--- src/rtl/lp_moving_average.sv ---
// Multi-channel power-of-two moving-average low-pass filter with one shared accumulator datapath.
// Optional macro LPMA_ROUNDING_EN selects round-half-up instead of truncation toward -inf.
module lp_moving_average #(
  parameter int DATA_W   = 16,
  parameter int NUM_CH   = 2,
  parameter int MAX_LOG2 = 5
) (
  input  logic                            clk,
  input  logic                            rst_n,
  input  logic [$clog2(MAX_LOG2+1)-1:0]   win_log2,
  input  logic                            in_valid,
  output logic                            in_ready,
  input  logic [NUM_CH*DATA_W-1:0]        sample_in,
  output logic                            out_valid,
  output logic [NUM_CH*DATA_W-1:0]        sample_out
);

  localparam int WL_W   = $clog2(MAX_LOG2+1);
  localparam int ACC_W  = DATA_W + MAX_LOG2;
  localparam int DEPTH  = 1 << MAX_LOG2;
  localparam int CH_W   = (NUM_CH > 1) ? $clog2(NUM_CH) : 1;
  localparam int FILL_W = MAX_LOG2 + 1;

  typedef enum logic [1:0] {IDLE, CALC, DONE} state_t;

  state_t                   state, state_next;
  logic [CH_W-1:0]          ch;
  logic                     last_ch;
  logic                     accept;
  logic [WL_W-1:0]          w_reg, w_clamp;
  logic [NUM_CH*DATA_W-1:0] frame_q;
  logic [MAX_LOG2-1:0]      wptr, rd_ptr;
  logic [FILL_W-1:0]        fill_cnt, win_size;
  logic signed [ACC_W-1:0]  acc [NUM_CH];
  logic signed [DATA_W-1:0] hist [NUM_CH][DEPTH];
  logic signed [DATA_W-1:0] new_s, old_s;
  logic signed [ACC_W-1:0]  acc_new, rnd_bias;

  always_ff @(posedge clk) begin
    if (!rst_n) state <= IDLE;
    else        state <= state_next;
  end

  always_comb begin
    state_next = state;
    in_ready   = 1'b1;
    out_valid  = 1'b0;
    case (state)
      IDLE: if (in_valid) state_next = CALC;
      CALC: begin
        in_ready = 1'b0;
        if (last_ch) state_next = DONE;
      end
      DONE: begin
        out_valid  = 1'b1;
        state_next = in_valid ? CALC : IDLE;
      end
      default: state_next = IDLE;
    endcase
  end

  assign accept  = in_valid & in_ready;
  assign last_ch = (ch == CH_W'(NUM_CH-1));
  assign w_clamp = (win_log2 > WL_W'(MAX_LOG2)) ? WL_W'(MAX_LOG2) : win_log2;

  // The sample leaving the window only counts once enough frames have been seen since the last clear.
  always_comb begin
    win_size = FILL_W'(1) << w_reg;
    rd_ptr   = wptr - win_size[MAX_LOG2-1:0];
    new_s    = frame_q[ch*DATA_W +: DATA_W];
    old_s    = (fill_cnt >= win_size) ? hist[ch][rd_ptr] : '0;
    acc_new  = acc[ch] + ACC_W'(new_s) - ACC_W'(old_s);
`ifdef LPMA_ROUNDING_EN
    rnd_bias = (w_reg != '0) ? (ACC_W'(1) << (w_reg - 1'b1)) : '0;
`else
    rnd_bias = '0;
`endif
  end

  always_ff @(posedge clk) begin
    if (rst_n && state == CALC) hist[ch][wptr] <= new_s;
  end

  always_ff @(posedge clk) begin
    if (!rst_n) begin
      for (int k = 0; k < NUM_CH; k++) acc[k] <= '0;
      wptr       <= '0;
      fill_cnt   <= '0;
      w_reg      <= '0;
      ch         <= '0;
      frame_q    <= '0;
      sample_out <= '0;
    end else if (accept) begin
      frame_q <= sample_in;
      w_reg   <= w_clamp;
      ch      <= '0;
      if (w_clamp != w_reg) begin
        for (int k = 0; k < NUM_CH; k++) acc[k] <= '0;
        fill_cnt <= '0;
      end
    end else if (state == CALC) begin
      acc[ch] <= acc_new;
      if (last_ch) begin
        ch   <= '0;
        wptr <= wptr + 1'b1;
        if (fill_cnt != FILL_W'(DEPTH)) fill_cnt <= fill_cnt + 1'b1;
        // The last channel's accumulator is still in flight, so take it from acc_new.
        for (int k = 0; k < NUM_CH; k++)
          sample_out[k*DATA_W +: DATA_W] <=
            DATA_W'((((k == int'(ch)) ? acc_new : acc[k]) + rnd_bias) >>> w_reg);
      end else begin
        ch <= ch + 1'b1;
      end
    end
  end

endmodule

--- config.mk ---
export PLATFORM = asap7
export DESIGN_NAME = lp_moving_average
export DESIGN_NICKNAME = d
export VERILOG_FILES = /design/src/rtl/lp_moving_average.sv
export SDC_FILE = /design/constraint.sdc
export NUM_CORES = 1
export LEC_CHECK = 0
export BUFFER_PORTS_ARGS = -buffer_cell BUFx2_ASAP7_75t_R
export CORE_MARGIN = 1
export CORE_UTILIZATION = 50
export CORNER = BC
export CTS_BUF_LIST = BUFx8_ASAP7_75t_R
export DETAILED_ROUTE_END_ITERATION = 12
export PLACE_DENSITY = 0.68
export REMOVE_ABC_BUFFERS = 1
export SETUP_SLACK_MARGIN = 2.0
export SLEW_MARGIN = 20
export SYNTH_ARGS = -nofsm -noshare
export SYNTH_HDL_FRONTEND = slang
export SYNTH_SLANG_ARGS = --single-unit
export TNS_END_PERCENT = 50
--- constraint.sdc ---
# times in ps, capacitances in fF
create_clock -name clk -period 907 [get_ports clk]
set_input_delay 45.35 -clock clk [delete_from_list [all_inputs] [get_ports clk]]
set_output_delay 45.35 -clock clk [all_outputs]
set_load 2 [all_outputs]
==> impl_metrics.json, run 1 <==
{
  "floorplan.initialDensity": 0.504,
  "layout.nets": 6848,
  "worstPathArrival_ps": 948,
  "power.share.clock": 0.255,
  "comb_power_share": 0.409,
  "timing.critical_path.fanout_max": 89,
  "grt_pass1_vias": 53300,
  "fin_setup_tns_ps": 0,
  "die-area_sq_um": 1900,
  "stdcell_count": 7267,
  "crit_top_cell": "OA211x2_ASAP7_75t_R",
  "worst_setup_path_start_kind": "flop",
  "cts_setup_buffers": 0,
  "clkLatencyLatePin_ps": 85,
  "grt_first_pass_wirelength_um": 33500,
  "top_register": "hist",
  "port_buffers": 71,
  "final.setup_skew_ps": 7.59,
  "cp-end-kind": "flop",
  "cts_buffers": 137,
  "cpMaxStageDelayCell": "FAx1_ASAP7_75t_R",
  "post-route-period-util": 0.961,
  "yosys_register_bits": 1148,
  "worst-path-buf-inv": 6,
  "clockRootBuffer": "BUFx8_ASAP7_75t_R",
  "cts_tree": "done",
  "place_inst": 6934,
  "global_route.overflow_total": 0,
  "placement.cell_area_sq_um": 847,
  "worst_path_largest_cell_delay_ps": 84,
  "layout.core_utilization": 0.518,
  "placed_wire_length_estimate_after_detailed_placement_um": 15600,
  "global_route_total_usage_across_every_layer": 0.144,
  "drt-wirelength-per-cell_um": 3.23,
  "timing.critical_path.max_delay_family": "compound AO/OA/AOI/OAI gates",
  "remaining_drc_errors": 0,
  "ys_async_sr_fraction": 0,
  "cts_sinks": 1148,
  "total_power_mw": 6.21,
  "post-route-cell-area_sq_um": 888,
  "setup_violations": 0,
  "fmaxAchievable_ghz": 1.15,
  "yosysSeqAreaShare": 0.388,
  "mappedNetlistArea_sq_um": 863,
  "hp-class": "in2reg",
  "power_per_cell_area_nw_per_um2": 6990,
  "area_delta_synth_final_pct": 2.86,
  "clock_tree.htree_level_count": 4,
  "vdd.ir_drop.worst_mv": 3.24,
  "power.switching_mw": 2.19,
  "primary_flip_flop_cell_chosen_by_synthesis_mapping": "DFFHQNx1_ASAP7_75t_R",
  "gp_routability_congestion": 0.622,
  "clk_transition_reported_paths_ps": 12,
  "period_minus_slack_ps": 872,
  "synth.largest_area_cell": "DFFHQNx1_ASAP7_75t_R",
  "row_count": 153,
  "slew_viol_final": 0,
  "power_leakage_nw": 621,
  "largest_register_ffs": 1024,
  "reg_top3": "hist (1024), acc (42)",
  "die_h_um": 43.6,
  "ioPinCount": 72,
  "unrepaired_setup_endpoints_after_global_routing": "no",
  "maxCapViolCount": 0,
  "dieWidth_um": 43.6,
  "synthesis.area_per_instance_sq_um": 0.124,
  "worst_endpoint_required_time_ps": 983,
  "n_antenna_cell": 0,
  "cellInternalPower_mw": 4.02,
  "count_of_antenna_violating_nets_left_after_detailed_routing": 0,
  "detail_route.first_pass.iterations": 4,
  "synth_cell_type_count": 45,
  "synthesis.instances": 6971,
  "cts_resized": 0,
  "floorplan.core_area_sq_um": 1710,
  "detailroute.via_count": 63200,
  "worst_slew_pin_slew_ps": 221,
  "ys_warn_count": 1,
  "hold_violations_final": 0,
  "power.switching_fraction": 0.353,
  "synthDominantCellAreaShare": 0.388,
  "run_status": "complete, no violations",
  "first_iter_violations": 1563,
  "cts_buffer_depth": 3,
  "drt-vias-per-instance": 8.70,
  "slew-limit-headroom": 0.309,
  "power.share.sequential": 0.337,
  "critPathKind": "reg2reg",
  "maximum_number_of_pins_on_one_net_before_global_route_repair": 90,
  "finalWirelength_um": 23500,
  "synth_area_leaders": "DFFHQNx1_ASAP7_75t_R (39%), NAND2x1_ASAP7_75t_R (9.3%), OA211x2_ASAP7_75t_R (7.7%), AO21x1_ASAP7_75t_R (6.6%), OA21x2_ASAP7_75t_R (6.6%)",
  "drive_above_1_share": 0.315
}
synth_stat cells, types with 16 or more instances:
cell type,count
OA211x2_ASAP7_75t_R,567
AO21x1_ASAP7_75t_R,656
AO221x1_ASAP7_75t_R,16
XNOR2x2_ASAP7_75t_R,29
INVx1_ASAP7_75t_R,609
OAI21x1_ASAP7_75t_R,96
BUFx2_ASAP7_75t_R,623
AOI21x1_ASAP7_75t_R,314
DFFHQNx1_ASAP7_75t_R,1148
XOR2x2_ASAP7_75t_R,23
NAND2x1_ASAP7_75t_R,919
NOR2x1_ASAP7_75t_R,249
FAx1_ASAP7_75t_R,21
OR2x2_ASAP7_75t_R,85
AND2x2_ASAP7_75t_R,351
OR3x1_ASAP7_75t_R,165
OA21x2_ASAP7_75t_R,560
AND3x1_ASAP7_75t_R,363
OAI22x1_ASAP7_75t_R,40
routing by layer:
metal | GRT usage | wire (um) | up-vias
M1 | - | - | 23100
M2 | 0.341 | 8660 | 35300
M3 | 0.296 | 11500 | 4468
M4 | 0.0387 | 2840 | 371
M5 | 0.0230 | 445 | 12
M6 | 0 | 9 | 2
M7 | 0 | 1 | -
layout make-up:
cell class	instances	area, sq um
fillers	8744	825
repair buffers	309	26.4
inverters	609	26.7
clock buffers	169	29.6
well taps	383	11.2
clock inverters	65	3.73
multi-input cells	4584	456
flip-flops and latches	1148	335
power by group through the flow:
stage | Combinational, mW | Clock, mW | Sequential [mW]
6_report | 2.54 | 1.58 | 2.09
5_1_grt | 2.61 | 1.64 | 2.09
4_1_cts | 2.50 | 1.58 | 2.09
3_5_place_dp | 2.49 | 0 | 2.15
3_3_place_gp | 2.48 | 0 | 2.15
2_1_floorplan | 2.54 | 0 | 2.18
cell usage in the layout (no fill, tap or decap), types with 8 or more instances in the layout:
cell	synthesis	routed
DFFHQNx1_ASAP7_75t_R	1148	1146
NAND2x1_ASAP7_75t_R	919	919
INVx1_ASAP7_75t_R	609	657
AO21x1_ASAP7_75t_R	656	656
OA211x2_ASAP7_75t_R	567	567
OA21x2_ASAP7_75t_R	560	560
AND3x1_ASAP7_75t_R	363	362
AND2x2_ASAP7_75t_R	351	351
AOI21x1_ASAP7_75t_R	314	314
NOR2x1_ASAP7_75t_R	249	249
BUFx2_ASAP7_75t_R	623	170
BUFx8_ASAP7_75t_R	0	169
OR3x1_ASAP7_75t_R	165	165
BUFx3_ASAP7_75t_R	3	113
OAI21x1_ASAP7_75t_R	96	96
OR2x2_ASAP7_75t_R	85	85
OAI22x1_ASAP7_75t_R	40	40
XNOR2x2_ASAP7_75t_R	29	31
BUFx6f_ASAP7_75t_R	3	25
XOR2x2_ASAP7_75t_R	23	23
FAx1_ASAP7_75t_R	21	21
AO221x1_ASAP7_75t_R	16	16
AO32x1_ASAP7_75t_R	15	15
MAJx2_ASAP7_75t_R	14	14
AND4x1_ASAP7_75t_R	15	13
AOI211x1_ASAP7_75t_R	13	13
OA31x2_ASAP7_75t_R	11	11
AO222x2_ASAP7_75t_R	8	8
worst register-to-register path: stages, from the launching register on:
cell,delay [ps]
DFFHQNx1_ASAP7_75t_R,39
BUFx3_ASAP7_75t_R,25
INVx1_ASAP7_75t_R,35
XNOR2x2_ASAP7_75t_R,73
BUFx24_ASAP7_75t_R,51
OA211x2_ASAP7_75t_R,116
INVx1_ASAP7_75t_R,8
OA211x2_ASAP7_75t_R,22
OR3x1_ASAP7_75t_R,15
INVx1_ASAP7_75t_R,6
AO21x1_ASAP7_75t_R,15
OA211x2_ASAP7_75t_R,25
OAI21x1_ASAP7_75t_R,17
FAx1_ASAP7_75t_R,84
MAJx2_ASAP7_75t_R,30
AOI211x1_ASAP7_75t_R,30
AO21x1_ASAP7_75t_R,33
NAND2x1_ASAP7_75t_R,20
NAND3x1_ASAP7_75t_R,15
OA211x2_ASAP7_75t_R,32
AND2x2_ASAP7_75t_R,15
XNOR2x2_ASAP7_75t_R,24
INVx1_ASAP7_75t_R,13
AO32x1_ASAP7_75t_R,27
OR5x1_ASAP7_75t_R,34
OA211x2_ASAP7_75t_R,31
AO21x1_ASAP7_75t_R,17
OA31x2_ASAP7_75t_R,18
path summary, 6_finish.rpt:
check,start,endpoint,slack (ps),depth (start not counted)
max reg2reg,wptr[0],sample_out[29],35,27
min,sample_in[26],frame_q[26],12,4
max,wptr[0],sample_out[29],35,27
min reg2reg,acc[1][10],acc[1][10],36,1
through the flow:
step                setup slack, ps  hold slack (ps)
detailed placement             91.1             35.3
finish                         35.0             12.1
global placement               20.0             35.2
CTS                            90.5             1.41
floorplan                     -1508             34.4
global route                   24.5             4.68
cells by family (layout without fill, tap and decap cells):
family,count (synthesis),in the layout,synth area share
flip-flops,1148,1148,0.388
XOR/XNOR,56,56,0.0105
adder cells (fa/ha/maj),35,35,0.00709
AO/OA/AOI/OAI,2329,2329,0.290
buffers and inverters,1239,1152,0.0844
AND/OR/NAND/NOR,2164,2164,0.220
what timing repair did:
| action | in CTS | in global routing |
|---|---|---|
| hold endpoints to repair | 39 | 0 |
| endpoints found under the setup margin | 0 | 0 |
| hold buffers | 99 | 0 |
(Power assumes the default switching activity.)
==> run 2, diff against run 1 <==
Settings changed: CORE_UTILIZATION 50 to 65, PLACE_DENSITY 0.68 to 0.84.
==> run 2 against run 1 <==
  * Utilization grew 15 points
  * Routed wire length shrank 7.6%
  * Combinational power shrank 2%
  * First-iteration DRC count grew 9.7%
  * Hold slack lost 5.1 ps
  * Non-clock buffer count shrank 45
  * Setup slack lost 13 ps
  * Maximum frequency shrank 1.5%
  * Largest cell class unchanged
==> impl_metrics.json, run 2 (synthesized netlist as in run 1, its figures left out) <==
{
  "run_status": "complete, no violations",
  "grt_first_pass_wirelength_um": 31800,
  "detailroute.via_count": 63200,
  "global_route.overflow_total": 0,
  "worst_slew_pin_slew_ps": 231,
  "detail_route.first_pass.iterations": 7,
  "cts_sinks": 1148,
  "worst_endpoint_required_time_ps": 984,
  "fmaxAchievable_ghz": 1.13,
  "slew_viol_final": 0,
  "period_minus_slack_ps": 885,
  "critPathKind": "reg2reg",
  "cp-end-kind": "flop",
  "total_power_mw": 6.15,
  "crit_path_start": "wptr[0]",
  "placed_wire_length_estimate_after_detailed_placement_um": 14000,
  "n_antenna_cell": 0,
  "placement.cell_area_sq_um": 843,
  "setup_violations": 0,
  "maxCapViolCount": 0,
  "grt_pass1_vias": 54800,
  "ff2ff_setup_slack_ps": 22,
  "slew-limit-headroom": 0.279,
  "power_per_cell_area_nw_per_um2": 6960,
  "clockRootBuffer": "BUFx8_ASAP7_75t_R",
  "maximum_number_of_pins_on_one_net_before_global_route_repair": 147,
  "timing.critical_path.fanout_max": 137,
  "worst_hold_startpoint": "sample_in[6]",
  "largest_register_ffs": 1024,
  "stdcell_count": 7173,
  "area_delta_synth_final_pct": 2.28,
  "layout.nets": 6800,
  "first_iter_violations": 1714,
  "post-route-cell-area_sq_um": 883,
  "clock_tree.htree_level_count": 4,
  "gp_routability_congestion": 0.609,
  "layout.filler_cells": 6510,
  "cts_buffer_depth": 3,
  "unrepaired_setup_endpoints_after_global_routing": "no",
  "layout.cells.most_common": "DFFHQNx1_ASAP7_75t_R",
  "remaining_drc_errors": 0,
  "timing.rr.start": "wptr[0]",
  "global_route_total_usage_across_every_layer": 0.171,
  "finalWirelength_um": 21700,
  "count_of_antenna_violating_nets_left_after_detailed_routing": 0,
  "hold_violations_final": 0,
  "final.setup_skew_ps": 10.1,
  "drt-vias-per-instance": 8.82,
  "register_area_sq_um": 335,
  "ioPinCount": 72,
  "cts_setup_buffers": 0,
  "cts_tree": "done",
  "cts_buffers": 134,
  "most-common-layout-cells": "DFFHQNx1_ASAP7_75t_R (1,146), NAND2x1_ASAP7_75t_R (919), INVx1_ASAP7_75t_R (656), AO21x1_ASAP7_75t_R (656), OA211x2_ASAP7_75t_R (567)",
  "floorplan.core_area_sq_um": 1320,
  "worstPathArrival_ps": 962,
  "top_register": "hist",
  "place_inst": 6854,
  "power_leakage_nw": 619,
  "post-route-period-util": 0.976,
  "clkLatencyLatePin_ps": 85,
  "worst_setup_path_start_kind": "flop",
  "dieWidth_um": 38.4,
  "port_buffers": 71,
  "drt-wirelength-per-cell_um": 3.02,
  "multiInputGateArea_sq_um": 456,
  "drive_above_1_share": 0.311,
  "clk_transition_reported_paths_ps": 12,
  "die_h_um": 38.4,
  "vdd.ir_drop.worst_mv": 4.53,
  "layout.core_utilization": 0.670,
  "row_count": 134,
  "hp-class": "in2reg",
  "fin_setup_tns_ps": 0,
  "die-area_sq_um": 1480,
  "reg_top3": "hist (1024), acc (42)",
  "floorplan.initialDensity": 0.656
}
==> run 2: timing repair <==
| item | in CTS | in global routing |
|---|---|---|
| hold buffers | 86 | 0 |
| endpoints found under the hold margin | 35 | 0 |
| gates resized for setup | 0 | 0 |
==> run 2: path summary, 6_finish.rpt <==
kind / to / cells past startpoint
max: sample_out[31] / 26
min: frame_q[6] / 4
max reg2reg: sample_out[31] / 26
min reg2reg: hist[0][389] / 1
==> run 2: per-stage QoR <==
| step | setup WS, ps | hold slack [ps] |
|---|---|---|
| finish | 22.2 | 7.03 |
| global route | 33.5 | 1.68 |
| CTS | 64.4 | 0.0918 |
| detailed placement | 65.9 | 35.4 |
| global placement | 77.1 | 35.2 |
| floorplan | -1508 | 34.4 |
==> run 2: cell type report <==
class / instances / share of cell area
well taps: 336 / 0.0111
clock buffers: 169 / 0.0335
multi-input cells: 4584 / 0.516
inverters: 609 / 0.0302
repair buffers: 264 / 0.0263
clock inverters: 63 / 0.00358
flip-flops and latches: 1148 / 0.379
==> run 2: critical path, stage by stage, from the launching register on <==
cell and delay, ps:
DFFHQNx1_ASAP7_75t_R 71, INVx1_ASAP7_75t_R 39, XNOR2x2_ASAP7_75t_R 49, BUFx24_ASAP7_75t_R 32
BUFx24_ASAP7_75t_R 23, OA211x2_ASAP7_75t_R 51, INVx1_ASAP7_75t_R 7, OA211x2_ASAP7_75t_R 19
OR3x1_ASAP7_75t_R 14, INVx1_ASAP7_75t_R 10, AO21x1_ASAP7_75t_R 17, OA211x2_ASAP7_75t_R 22
OA21x2_ASAP7_75t_R 25, INVx1_ASAP7_75t_R 36, FAx1_ASAP7_75t_R 116, AO222x2_ASAP7_75t_R 57
INVx1_ASAP7_75t_R 6, OA211x2_ASAP7_75t_R 23, AO221x1_ASAP7_75t_R 22, AND3x1_ASAP7_75t_R 23
XNOR2x2_ASAP7_75t_R 31, NOR2x1_ASAP7_75t_R 11, AO221x1_ASAP7_75t_R 26, AO211x2_ASAP7_75t_R 18
OA211x2_ASAP7_75t_R 28, AO21x1_ASAP7_75t_R 16, OA31x2_ASAP7_75t_R 17
==> run 2: power by group <==
part           switching, mW  internal, mW
clock                  0.706         0.856
combinational           1.37          1.13
sequential            0.0711          2.02
total                   2.14          4.00
==> run 2: layer usage <==
layer / GRT usage / vias to the layer above / wire (um)
M1: - / 23000 / -
M2: 0.398 / 34000 / 6970
M3: 0.349 / 5708 / 10500
M4: 0.0525 / 511 / 3540
M5: 0.0349 / 13 / 616
M6: 0.000374 / 2 / 17
M7: 0.00105 / - / 15
